==> src/rtl/anc_sequencer.sv <==
// Per-sample scheduler for the noise-cancelling datapath: buffer advance, settle,
// LMS update, FIR, then a registered speaker sample. Also flags overruns and stalled engines.
module anc_sequencer #(
    parameter int WIDTH          = 16,
    parameter int SETTLE_CYCLES  = 2,
    parameter int TIMEOUT_CYCLES = 1500
) (
    input  logic                    clk_in,
    input  logic                    rst_in,
    input  logic                    sample_pulse_in,
    input  logic                    nc_on_in,
    output logic                    sampler_ready_out,
    output logic                    lms_start_out,
    input  logic                    lms_done_in,
    output logic                    fir_start_out,
    input  logic                    fir_done_in,
    input  logic signed [WIDTH-1:0] fir_sample_in,
    output logic signed [WIDTH-1:0] speaker_out,
    output logic                    speaker_valid_out,
    output logic                    busy_out,
    output logic [7:0]              overrun_count_out,
    output logic                    timeout_out,
    output logic [2:0]              state_out
);

    localparam int TW_RAW = $clog2(TIMEOUT_CYCLES + 1);
    localparam int TW     = (TW_RAW > 4) ? TW_RAW : 4;
    localparam logic [TW-1:0] SETTLE_LAST  = TW'(SETTLE_CYCLES - 1);
    localparam logic [TW-1:0] TIMEOUT_LAST = TW'(TIMEOUT_CYCLES - 1);

    typedef enum logic [2:0] {
        ST_IDLE    = 3'd0,
        ST_CAPTURE = 3'd1,
        ST_SETTLE  = 3'd2,
        ST_LMS_RUN = 3'd3,
        ST_FIR_RUN = 3'd4,
        ST_OUTPUT  = 3'd5
    } state_t;

    state_t          state_q, state_d;
    logic            run_nc_q, run_nc_d;
    logic [TW-1:0]   timer_q, timer_d;
    logic            timeout_hit;

    logic                    sampler_ready_q, sampler_ready_d;
    logic                    lms_start_q, lms_start_d;
    logic                    fir_start_q, fir_start_d;
    logic signed [WIDTH-1:0] speaker_q, speaker_d;
    logic                    speaker_valid_q, speaker_valid_d;
    logic                    busy_q, busy_d;
    logic [7:0]              overrun_q, overrun_d;
    logic                    timeout_q, timeout_d;

    // State register
    always_ff @(posedge clk_in) begin
        if (!rst_in) begin
            state_q  <= ST_IDLE;
            run_nc_q <= 1'b0;
            timer_q  <= '0;
        end else begin
            state_q  <= state_d;
            run_nc_q <= run_nc_d;
            timer_q  <= timer_d;
        end
    end

    // Next state; the shared timer restarts from zero on every state change
    always_comb begin
        state_d     = state_q;
        run_nc_d    = run_nc_q;
        timer_d     = '0;
        timeout_hit = 1'b0;
        unique case (state_q)
            ST_IDLE: begin
                if (sample_pulse_in) begin
                    state_d  = ST_CAPTURE;
                    run_nc_d = nc_on_in;
                end
            end
            ST_CAPTURE: begin
                state_d = run_nc_q ? ST_SETTLE : ST_OUTPUT;
            end
            ST_SETTLE: begin
                if (timer_q == SETTLE_LAST) begin
                    state_d = ST_LMS_RUN;
                end else begin
                    timer_d = timer_q + 1'b1;
                end
            end
            ST_LMS_RUN: begin
                if (lms_done_in) begin
                    state_d = ST_FIR_RUN;
                end else if (timer_q == TIMEOUT_LAST) begin
                    state_d     = ST_IDLE;
                    timeout_hit = 1'b1;
                end else begin
                    timer_d = timer_q + 1'b1;
                end
            end
            ST_FIR_RUN: begin
                if (fir_done_in) begin
                    state_d = ST_OUTPUT;
                end else if (timer_q == TIMEOUT_LAST) begin
                    state_d     = ST_IDLE;
                    timeout_hit = 1'b1;
                end else begin
                    timer_d = timer_q + 1'b1;
                end
            end
            ST_OUTPUT: begin
                if (sample_pulse_in) begin
                    state_d  = ST_CAPTURE;
                    run_nc_d = nc_on_in;
                end else begin
                    state_d = ST_IDLE;
                end
            end
            default: begin
                state_d = ST_IDLE;
            end
        endcase
    end

    // Outputs are computed from the upcoming state so they line up with state_out
    always_comb begin
        sampler_ready_d = (state_d == ST_CAPTURE);
        lms_start_d     = (state_d == ST_LMS_RUN) && (state_q != ST_LMS_RUN);
        fir_start_d     = (state_d == ST_FIR_RUN) && (state_q != ST_FIR_RUN);
        speaker_valid_d = (state_d == ST_OUTPUT);
        busy_d          = (state_d != ST_IDLE);
        timeout_d       = timeout_q | timeout_hit;

        speaker_d = speaker_q;
        if ((state_q == ST_FIR_RUN) && fir_done_in) begin
            speaker_d = fir_sample_in;
        end else if ((state_q == ST_CAPTURE) && !run_nc_q) begin
            speaker_d = '0;
        end

        overrun_d = overrun_q;
        if (sample_pulse_in && (state_q inside {ST_CAPTURE, ST_SETTLE, ST_LMS_RUN, ST_FIR_RUN})
            && (overrun_q != 8'hFF)) begin
            overrun_d = overrun_q + 8'd1;
        end
    end

    always_ff @(posedge clk_in) begin
        if (!rst_in) begin
            sampler_ready_q <= 1'b0;
            lms_start_q     <= 1'b0;
            fir_start_q     <= 1'b0;
            speaker_q       <= '0;
            speaker_valid_q <= 1'b0;
            busy_q          <= 1'b0;
            overrun_q       <= 8'd0;
            timeout_q       <= 1'b0;
        end else begin
            sampler_ready_q <= sampler_ready_d;
            lms_start_q     <= lms_start_d;
            fir_start_q     <= fir_start_d;
            speaker_q       <= speaker_d;
            speaker_valid_q <= speaker_valid_d;
            busy_q          <= busy_d;
            overrun_q       <= overrun_d;
            timeout_q       <= timeout_d;
        end
    end

    assign sampler_ready_out = sampler_ready_q;
    assign lms_start_out     = lms_start_q;
    assign fir_start_out     = fir_start_q;
    assign speaker_out       = speaker_q;
    assign speaker_valid_out = speaker_valid_q;
    assign busy_out          = busy_q;
    assign overrun_count_out = overrun_q;
    assign timeout_out       = timeout_q;
    assign state_out         = state_q;

endmodule

==> config.mk <==
export PLATFORM = ihp-sg13g2
export DESIGN_NAME = anc_sequencer
export DESIGN_NICKNAME = d
export VERILOG_FILES = /design/src/rtl/anc_sequencer.sv
export SDC_FILE = /design/constraint.sdc
export NUM_CORES = 1
export LEC_CHECK = 0
export BUFFER_PORTS_ARGS = -buffer_cell sg13g2_buf_2
export CAP_MARGIN = 20
export CORE_ASPECT_RATIO = 0.6
export CORE_MARGIN = 24
export CORE_UTILIZATION = 58
export CTS_CLUSTER_DIAMETER = 60
export DETAILED_ROUTE_END_ITERATION = 8
export PLACE_DENSITY = 0.95
export SETUP_SLACK_MARGIN = 0.2
export SLEW_MARGIN = 20
export SYNTH_ARGS = -nofsm -noshare
export SYNTH_HDL_FRONTEND = slang
export SYNTH_SLANG_ARGS = --single-unit
==> constraint.sdc <==
create_clock -name clk_in -period 2.6 [get_ports clk_in]
set_clock_uncertainty 0.2 [all_clocks]
set_input_delay 0.39 -clock clk_in [delete_from_list [all_inputs] [get_ports clk_in]]
set_output_delay 0.39 -clock clk_in [all_outputs]
set_load 0.01 [all_outputs]
* Word level (Yosys, flattened, before mapping)
Cells that the tools add are included.
Storage, ports and cells: memory bits (writable) 0, word-level logic and storage cells 60, flip-flop bits (word level) 45, output and inout bits 33, bits in latches 0, bits of input ports 22, memory bits (read-only) 0, memories kept 0
Cells by class: equality and inequality tests 14, reduce and logical (&&, ||, !) cells 13, divide/modulo/power cells 0, shift operators 0, order comparisons 0, muxes and demuxes 19, bitwise operators 1, multipliers 0, $add $sub $neg 2
Operators by type and width (number):
- 2-to-1 mux 11 bit | 4
- one-hot mux 11 bit (3 select lines) | 1
- 2-to-1 mux 16 bit | 2
- 2-to-1 mux 3 bit | 6
- one-hot mux 3 bit (6 select lines) | 1
- == test 3 bit (second input constant) | 4
- adder 11 x 1 -> 11 bit (second input constant) | 1
- == test 11 x 1 -> 1 bit (second input constant) | 1
- == test 11 bit (second input constant) | 1
- == test 3 x 2 -> 1 bit (second input constant) | 3
- adder 8 x 1 -> 8 bit (second input constant) | 1
- inequality test 8 bit (second input constant) | 1
- == test 3 x 1 -> 1 bit (second input constant) | 2
- logical AND 1 bit | 6
- 2-to-1 mux 1 bit | 4
- nonzero test 4 bit | 1
- logical NOT 3 bit | 1
- inequality test 3 x 2 -> 1 bit (second input constant) | 1
- inequality test 3 bit (second input constant) | 1
- nonzero test 3 bit | 1
- one-hot mux 1 bit (2 select lines) | 1
- AND reduction 2 bit | 1
- nonzero test 2 bit | 1
- OR reduction 2 bit | 1
- other kinds (2) | 2

* Logic depth before layout (Yosys ltp)
Gate-level depths: netlist of run 1.
depth in word-level cells 6, mapped depth 7, gate-level depth less buffers 5

* Worst setup path before layout of run 1
No wires, ideal clock.
kind input port to flip-flop, start input port fir_done_in, end register busy_q, in the netlist busy_out, path buffers 1, setup time 0.133 ns, cell stages on the path 5, data arrival time 0.920 ns, required time 2.267 ns, setup slack 1.347 ns, path through nor2b_1 -> and2_1 -> buf_4 -> nor4_1 -> a21oi_1
On the way: longest elaborated chain between the ends 3
Ends and longest elaborated chain:
- start: declaration | line 16 | input logic fir_done_in,
- 2-to-1 mux 3 bit | line 101 | if (fir_done_in) begin
- one-hot mux 3 bit (6 select lines) | line 73 | unique case (state_q)
- nonzero test 3 bit | line 130 | busy_d = (state_d != ST_IDLE);
- end signal: assignment | line 163 | busy_q <= busy_d;
- end: declaration | line 50 | logic busy_q, busy_d;
Every way passes these cells. A chain may end at the register's enable or synchronous reset.

* Worst setup path in the final report of run 1
start register state_q[0], in the netlist state_out[0], end register speaker_q[4], in the netlist speaker_out[4]
On the way: longest elaborated chain between the ends 3, elaborated cells on any way between the ends 6
Ends and longest elaborated chain:
- start: declaration | line 40 | state_t state_q, state_d;
- start signal: assignment | line 61 | state_q <= state_d;
- == test 3 bit / == test 3 x 1 -> 1 bit (equally long branches) | line 134, 136
- logical AND 1 bit, on equally long branches | line 134, 136
- 2-to-1 mux 16 bit / nonzero test 2 bit (equally long branches)
- end signal: assignment | line 161 | speaker_q <= speaker_d;
- end: declaration | line 48 | logic signed [WIDTH-1:0] speaker_q, speaker_d;
Several ways; a longest one is shown, not always the timed one.

==> impl_metrics.tcl, run 1 <==
set metrics [dict create \
    status "finished, final reports clean" \
    cts_resized 0 \
    insertion_delay_ps 230 \
    coreArea_mm2 0.00636 \
    max_cap_viol_count 0 \
    grt_first_pass_wirelength_um 11900 \
    synth.avg_cell_area_um2 18.0 \
    metal4_usage_pct 0 \
    final_nets 348 \
    mostFrequentLayoutCells "54 x buf_2, 45 x dfrbpq_1, 45 x tiehi, 42 x nor2_1, 17 x a22oi_1" \
    syn-cell-area_mm2 0.00386 \
    cts_setup_buffers 0 \
    slowest_delay_ps 260 \
    finalHoldViolations 0 \
    post-place-ws_ps 1010 \
    grt_setup_unrepaired "no" \
    yosys_warnings 1 \
    syn_inst 215 \
    period_share_pct 61.4 \
    port_buffers 54 \
    hp-class "flop to flop" \
    timing.rr.start "state_out[0]$_SDFF_PN0_" \
    crit_top_cell "buf_1" \
    drt-pass1-iter-count 4 \
    holdPathStages 2 \
    first_global_vias 1862 \
    leakage_nw 124 \
    dieHeight_um 111 \
    setup_tns_ps 0 \
    postRouteAntennaNets 0 \
    drt-initial-drc-count 90 \
    dpl.hpwl_um 6340 \
    cts_tree "built" \
    grt_max_degree 9 \
    layout_commonest_cell "buf_2" \
    crit_path_cell_trace "buf_1 -> nor2b_1 -> a22oi_1 -> buf_1 -> buf_1 -> a22oi_1 -> nor2_1" \
    clkSlewWorstSetupHoldPaths_ps 40 \
    nFillCells 269 \
    design.die.area_mm2 0.0171 \
    track_usage_pct 6.44 \
    ctsRootBufferMaster "buf_4" \
    finalPower_w 0.00150 \
    fin_ws_ps 1000 \
    ios 55 \
    clock_tree.buffer_depth 2 \
    htree_levels 3 \
    cts_buffers 9 \
    max_clock_freq_ghz 0.627 \
    synth_top_cell_by_area "dfrbpq_1" \
    synth_area_leaders "dfrbpq_1 57%, nor2_1 7.9%, a22oi_1 4.8%" \
    seq_area_frac_synth_pct 57.1 \
    grt-busiest-layer "Metal2" \
    dr_total_vias 1771 \
    relSlewSlack_pct 85.2 \
    cellPowerDensity_mw_per_mm2 313 \
    ys_ff_latch 45 \
    synth_cell_types 32 \
    num_rows 16 \
    cts_sinks 45 \
    grt_antenna_before_repair 0 \
    cp.required_ps 2500 \
    critPathKind "flop to flop" \
    worst_path_max_delay_cell "dfrbpq_1" \
    worst-path-buf-inv 3 \
    vdd_ir_drop_max_v 0.00316 \
    place.gp.congestion 0.510 \
    nWellTaps 0 \
    setup_violations 0 \
    hold_start "timeout_out$_SDFF_PN0_" \
    critPathArrivalTime_ps 1500 \
    use_metal3_pct 9.84 \
    synth_top_area_share_pct 57.1 \
    syn_to_final_growth_pct 23.9 \
    grt_remaining_overflow 0 \
    num_antenna_cells 0 \
    tightest_slew_ps 371 \
    cp_max_fo 8 \
    drt_wl_total_um 7680 \
    ff2ff_path_depth 7 \
    die_w_um 153 \
    metal2_usage_pct 16.8 \
    critPathCaptureType "flop" \
    start_util_pct 60.8 \
    routedWlPerCell_um 23.5 \
    drv_fanout 0 \
    fin_crit_ps 1600 \
    postCtsHoldBufs 0 \
    synth_ff_type "dfrbpq_1" \
    startpoint_type "flop" \
    hold_end "timeout_out$_SDFF_PN0_" \
    drt_drc_violations_left 0 \
    slew_viol_final 0 \
    cp_top_family "buffers and inverters" \
    post_drt_via_cell_ratio 5.42 \
    r2r_slack_ps 1000 \
    drive_gt1_share_pct 21.4 \
    r2r-end "speaker_out[4]$_SDFFE_PN0P_" \
]
==> per-stage QoR <==
step / cells / hold WS, ps / area [um^2] / utilization (%)
4_1_cts: 327 / 102 / 4790 / 75.3
6_report: 327 / 97.2 / 4790 / 75.3
2_1_floorplan: 259 / 86.9 / 4180 / -
3_5_place_dp: 315 / 89.1 / 4640 / 73.0
3_3_place_gp: 315 / 90.4 / 4640 / 73.0
5_1_grt: 327 / 111 / 4790 / 75.3
==> power by group <==
part | internal [W] | switching [W] | total [W]
registers | 0.000994 | 0.0000216 | 0.00102
logic | 0.0000825 | 0.000125 | 0.000208
clock network | 0.000130 | 0.000144 | 0.000275
==> worst register-to-register path, stage delays in order (launching register included) <==
cell      delay, ps
dfrbpq_1        260
buf_1           200
nor2b_1          80
a22oi_1         160
buf_1           200
buf_1           200
a22oi_1         100
nor2_1           70
==> layout make-up <==
type	instances	area (um^2)	share of cell area (%)
clock inverter	3	16.3	0.341
timing repair buffer	65	570	11.9
tie	45	327	6.82
clock buffer	9	131	2.73
sequential	45	2200	46.1
inverter	9	49.0	1.02
multi-input combinational	151	1490	31.1
==> worst max-delay path by stage <==
stage / startpoint / end / slack, ps / depth (start not counted)
6_report: state_out[0]$_SDFF_PN0_ / speaker_out[4]$_SDFFE_PN0P_ / 1000 / 7
5_1_grt: state_out[0]$_SDFF_PN0_ / speaker_out[13]$_SDFFE_PN0P_ / 850 / 7
3_3_place_gp: fir_done_in / speaker_out[4]$_SDFFE_PN0P_ / 1060 / 7
3_5_place_dp: fir_done_in / speaker_out[13]$_SDFFE_PN0P_ / 1010 / 7
2_1_floorplan: fir_done_in / busy_out$_SDFF_PN0_ / 1350 / 5
4_1_cts: state_out[0]$_SDFF_PN0_ / speaker_out[13]$_SDFFE_PN0P_ / 1030 / 7
==> cell usage after synthesis, types with 4 or more instances <==
| cell type | instances |
|---|---|
| a22oi_1 | 17 |
| buf_2 | 4 |
| xnor2_1 | 9 |
| and2_1 | 6 |
| dfrbpq_1 | 45 |
| nand3_1 | 5 |
| a21oi_1 | 9 |
| nor2b_1 | 5 |
| nor3_1 | 9 |
| o21ai_1 | 6 |
| nand2_1 | 11 |
| inv_1 | 9 |
| nor4_1 | 5 |
| xor2_1 | 6 |
| nor2_1 | 42 |
==> flip-flops by register name (all words and copies together) (netlist names) <==
register	count
speaker_valid_out	1
timeout_out	1
busy_out	1
timer_q	11
fir_start_out	1
lms_start_out	1
state_out	3
overrun_count_out	8
speaker_out	16
sampler_ready_out	1
run_nc_q	1
==> per-layer routing <==
metal / vias to the layer above / part of all wire (%) / wire length, um
Metal5: - / 0 / 0
Metal4: 0 / 2.9 / 224
Metal3: 37 / 42 / 3210
Metal2: 788 / 55 / 4250
Metal1: 946 / - / -
==> kinds of logic after synthesis <==
| family | count (synthesis) | share of synthesized area, % |
|---|---|---|
| compound gates | 33 | 8.63 |
| simple gates | 102 | 23.8 |
| buf+inv | 18 | 4.18 |
| xor+xnor | 15 | 5.64 |
| mux | 1 | 0.470 |
| flops | 45 | 57.1 |
| other cells | 1 | 0.188 |
Power figures use the tool's default switching activity.
==> run 2, diff against run 1 <==
- CORE_UTILIZATION: 58 -> 48
- PLACE_DENSITY: 0.95 -> 0.86
- clock period: 2.6 -> 1.3 ns (I/O delays scaled with it)
==> run 2 against run 1 <==
  * The flow now finishes with violations (negative hold slack)
  * First-iteration DRC count rose by 99%
  * Clock-buffer cell count rose by 4
  * Register-to-register slack got worse by 970 ps
  * Global-route usage rose by 0.54 points
  * Final area rose by 25%
  * Sequential power rose by 100%
  * Worst hold slack got worse by 120 ps
  * Power rose by 130%
  * Sequential share of layout area fell by 8.7 points
  * Via count rose by 26%
  * Maximum frequency rose by 27%
==> impl_metrics.tcl, run 2 (synthesis gave the netlist of run 1 again) <==
set metrics [dict create \
    insertion_delay_ps 230 \
    nFillCells 287 \
    utilization_pct 80.3 \
    holdPathStages 3 \
    cellPowerDensity_mw_per_mm2 571 \
    drt-pass1-iter-count 4 \
    post_drt_via_cell_ratio 5.46 \
    htree_levels 3 \
    drv_fanout 0 \
    cts_buffers 9 \
    cp_max_fo 7 \
    slew_viol_final 0 \
    grt_remaining_overflow 0 \
    dpl.hpwl_um 6510 \
    mostFrequentLayoutCells "69 x buf_2, 45 x tiehi, 45 x buf_1, 34 x nor2_1, 30 x dfrbpq_1" \
    wl_metal4_um 461 \
    port_buffers 54 \
    max_clock_freq_ghz 0.793 \
    finalPower_w 0.00341 \
    r2r_slack_ps 40 \
    track_usage_pct 6.98 \
    cts_sinks 45 \
    violations "negative hold slack" \
    tightest_slew_ps 209 \
    num_rows 17 \
    num_antenna_cells 0 \
    place.gp.congestion 0.532 \
    ios 55 \
    dieHeight_um 117 \
    relSlewSlack_pct 91.7 \
    clock_tree.buffer_depth 2 \
    postRouteAntennaNets 0 \
    postCtsHoldBufs 18 \
    fin_crit_ps 1260 \
    grt_max_degree 9 \
    wl_metal3_um 4480 \
    finalHoldViolations 1 \
    die_w_um 164 \
    power.share.combinational_pct 21.9 \
    clkSlewWorstSetupHoldPaths_ps 50 \
    metal2Wirelength_um 5480 \
    p_switching_w 0.000726 \
    p_clk_share_pct 18.3 \
    drive_gt1_share_pct 35.5 \
    ctsRootBufferMaster "buf_4" \
    drt_wl_total_um 10400 \
    critPathArrivalTime_ps 1180 \
    layout_commonest_cell "buf_2" \
    cp.required_ps 1210 \
    hold_slack_ps -18.6 \
    startpoint_type "flop" \
    hp-class "input pin to flop" \
    seq_power_share_pct 59.8 \
    vdd_ir_drop_max_v 0.00698 \
    final_nets 426 \
    first_global_vias 2151 \
    period_share_pct 97.0 \
    grt_antenna_before_repair 0 \
    drt-initial-drc-count 179 \
    largest_reg_flops 16 \
    ff2ff_path_depth 8 \
    cts_tree "built" \
    design.die.area_mm2 0.0192 \
    coreArea_mm2 0.00743 \
    critPathKind "flop to flop" \
    dr_total_vias 2235 \
    critPathCaptureType "flop" \
    setup_violations 0 \
    drt_drc_violations_left 0 \
    routedWlPerCell_um 25.5 \
    max_cap_viol_count 0 \
    intPower_w 0.00268 \
    nWellTaps 0 \
    swShare_pct 21.3 \
    start_util_pct 52.0 \
    grt_first_pass_wirelength_um 14900 \
    grt_setup_unrepaired "yes" \
    leakage_nw 137 \
    status "complete, but fails checks" \
    syn_to_final_growth_pct 54.6 \
]
run 2: layout make-up:
type	count	area [um^2]	area share (%)
Inverter	9	50.8	0.851
Clock inverter	3	16.3	0.273
Timing Repair Buffer	143	1530	25.7
Sequential cell	45	2230	37.4
Multi-Input combinational cell	151	1650	27.7
Clock buffer	13	160	2.67
Tie cell	45	327	5.47
run 2: metrics by stage:
step	setup slack (ps)	TNS, ps	instance area, um^2	cells
after detailed placement	43.4	0	4820	323
after floorplan	173	0	4260	259
after global routing	-37.8	-221	5970	409
after global placement	92.9	0	4820	323
after CTS	104	0	5680	389
final	39.0	0	5970	409
run 2: power by group through the flow:
| stage | clock network [W] | registers, W | logic, W |
|---|---|---|---|
| 6_report | 0.000623 | 0.00204 | 0.000747 |
| 5_1_grt | 0.000697 | 0.00204 | 0.000804 |
| 4_1_cts | 0.000632 | 0.00204 | 0.000588 |
| 3_5_place_dp | 0 | 0.00207 | 0.000466 |
| 3_3_place_gp | 0 | 0.00207 | 0.000449 |
| 2_1_floorplan | 0 | 0.00208 | 0.000281 |
run 2: timing repair:
item | CTS | global route
setup endpoints to repair | 43 | 48
pin swaps | 30 | 27
setup buffers | 32 | 20
hold endpoints to repair | 21 | 1
cloned | 0 | 0
resized for setup | 37 | 22
run 2: path summary, 6_finish.rpt:
path	start	end
setup / recovery	state_out[0]$_SDFF_PN0_	timer_q[0]$_SDFF_PN0_
hold / removal	lms_done_in	fir_start_out$_SDFF_PN0_
setup reg to reg	state_out[0]$_SDFF_PN0_	timer_q[0]$_SDFF_PN0_
hold reg to reg	timeout_out$_SDFF_PN0_	timeout_out$_SDFF_PN0_
run 2: routing by layer:
| metal | vias to the layer above | track usage (%) | part of all wire, % |
|---|---|---|---|
| Metal1 | 1108 | - | - |
| Metal2 | 1029 | 17.7 | 53 |
| Metal3 | 98 | 10.9 | 43 |
| Metal4 | 0 | 0 | 4.4 |
| Metal5 | - | 0 | 0 |
run 2: worst max-delay path: stages, from the launching register on:
cell,delay [ps]
dfrbpq_2,220
buf_2,90
buf_8,80
nand2_2,70
and2_1,100
o21ai_1,120
buf_1,130
buf_8,90
nor2_1,40
==> run 3, diff against run 2 <==
- CORE_UTILIZATION: 48 -> 54
- PLACE_DENSITY: 0.86 -> 0.91
- clock period: 1.3 -> 1.38 ns (I/O delays scaled with it)
==> run 3 against run 2 <==
  * The flow finishes with violations (negative hold slack, negative setup slack)
  * Routed wire length up 17%
  * Combinational power is 7.5% lower
  * Sequential share of layout area rose by 0.83 points
  * First-iteration DRC count increased by 55%
  * Sequential power down 5%
  * Final area fell by 2.2%
  * Critical endpoint is now overrun_count_out[1]$_SDFFE_PN0P_
==> impl_metrics.tcl, run 3 (synthesis gave the netlist of run 1 again) <==
set metrics [dict create \
    dr_total_vias 2438 \
    grt_first_pass_wirelength_um 16000 \
    tightest_slew_ps 242 \
    finalHoldViolations 1 \
    num_rows 16 \
    max_clock_freq_ghz 0.691 \
    critPathCaptureType "flop" \
    max_cap_viol_count 0 \
    r2r-end "overrun_count_out[1]$_SDFFE_PN0P_" \
    drt_wl_total_um 12200 \
    r2r_slack_ps -70 \
    drive_gt1_share_pct 34.4 \
    hold_start "lms_done_in" \
    die_w_um 157 \
    dpl.hpwl_um 6470 \
    clock_tree.buffer_depth 2 \
    hold_end "fir_start_out$_SDFF_PN0_" \
    hp-class "input pin to flop" \
    htree_levels 3 \
    critPathArrivalTime_ps 1350 \
    place.gp.congestion 0.503 \
    ios 55 \
    timing.rr.start "state_out[1]$_SDFF_PN0_" \
    cts_sinks 45 \
    fin_crit_ps 1450 \
    startpoint_type "flop" \
    violations "negative hold slack, negative setup slack" \
    grt_setup_unrepaired "yes" \
    leakage_nw 103 \
    relSlewSlack_pct 90.4 \
    cellPowerDensity_mw_per_mm2 542 \
    port_buffers 54 \
    status "complete, but fails checks" \
    cts_buffers 9 \
    hold_slack_ps -7.83 \
    grt_antenna_before_repair 0 \
    largest_reg_flops 16 \
    slew_viol_final 0 \
    fin_ws_ps -66.7 \
    syn_to_final_growth_pct 51.1 \
    holdPathStages 3 \
    mostFrequentLayoutCells "62 x buf_2, 45 x tiehi, 41 x buf_1, 31 x dfrbpq_1, 30 x nor2_1" \
    drv_fanout 0 \
    design.die.area_mm2 0.0178 \
    utilization_pct 88.6 \
    nWellTaps 0 \
    clkSlewWorstSetupHoldPaths_ps 50 \
    start_util_pct 58.6 \
    postRouteAntennaNets 0 \
    cts_tree "built" \
    drt-initial-drc-count 278 \
    first_global_vias 2260 \
    setup_violations 7 \
    dieHeight_um 114 \
    final_area_mm2 0.00584 \
    vdd_ir_drop_max_v 0.00764 \
    setup_tns_ps -159 \
    layout_commonest_cell "buf_2" \
    ff2ff_path_depth 8 \
    routedWlPerCell_um 30.8 \
    grt_max_degree 9 \
    num_antenna_cells 0 \
    track_usage_pct 8.22 \
    coreArea_mm2 0.00659 \
    placed_area_mm2 0.00478 \
    ctsRootBufferMaster "buf_4" \
    drt-pass1-iter-count 4 \
    insertion_delay_ps 230 \
    post_drt_via_cell_ratio 6.17 \
    final_nets 416 \
    period_share_pct 105 \
    cp_max_fo 6 \
    post-place-ws_ps 3.00 \
    critPathKind "flop to flop" \
    postCtsHoldBufs 17 \
    grt_remaining_overflow 0 \
    drt_drc_violations_left 0 \
    cp.required_ps 1280 \
]
[run 3: area by class of cell]
cell class	count	area (um^2)
Sequential cell	45	2230
Multi-Input combinational cell	151	1650
Timing Repair Buffer	133	1430
Fill cell	177	753
Tie cell	45	327
Clock buffer	9	131
Inverter	9	49.0
Clock inverter	3	16.3
[run 3: through the flow]
step | instances | total power, W
3_5_place_dp | 326 | 0.00239
5_1_grt | 395 | 0.00325
2_1_floorplan | 259 | 0.00221
4_1_cts | 381 | 0.00302
3_3_place_gp | 326 | 0.00236
6_report | 395 | 0.00316
[run 3: power by group]
group	switching [W]	internal [W]
Sequential	0.0000486	0.00188
Clock	0.000296	0.000246
Combinational	0.000357	0.000333
[run 3: worst max path at each step]
stage,startpoint,endpoint,slack (ps)
final,state_out[1]$_SDFF_PN0_,overrun_count_out[1]$_SDFFE_PN0P_,-70
after global routing,state_out[1]$_SDFF_PN0_,overrun_count_out[1]$_SDFFE_PN0P_,-150
after CTS,state_out[1]$_SDFF_PN0_,overrun_count_out[6]$_SDFFE_PN0P_,160
after detailed placement,state_out[1]$_SDFF_PN0_,overrun_count_out[3]$_SDFFE_PN0P_,3
after global placement,state_out[1]$_SDFF_PN0_,overrun_count_out[3]$_SDFFE_PN0P_,90
after floorplan,state_out[1]$_SDFF_PN0_,timer_q[10]$_SDFF_PN0_,210
[run 3: what timing repair did]
| action | in CTS | in global routing |
|---|---|---|
| endpoints found under the hold margin | 21 | 1 |
| pin swaps | 29 | 25 |
| endpoints found under the setup margin | 43 | 41 |
| setup buffers | 26 | 14 |
| resized for setup | 31 | 27 |
[run 3: critical path, cell delays in order, from the launching register on]
cell,delay (ps)
dfrbpq_2,200
buf_8,80
o21ai_1,130
nand3_1,140
buf_4,120
buf_1,80
nor3_1,150
xnor2_1,120
nor2_1,90
[run 3: routing by layer]
layer | part of all wire (%) | global-route usage [%] | routed length (um) | vias to the layer above
Metal1 | - | - | - | 1090
Metal2 | 49 | 21.5 | 6020 | 1142
Metal3 | 39 | 11.6 | 4750 | 200
Metal4 | 11 | 1.20 | 1370 | 6
Metal5 | 0.26 | 0 | 32 | -
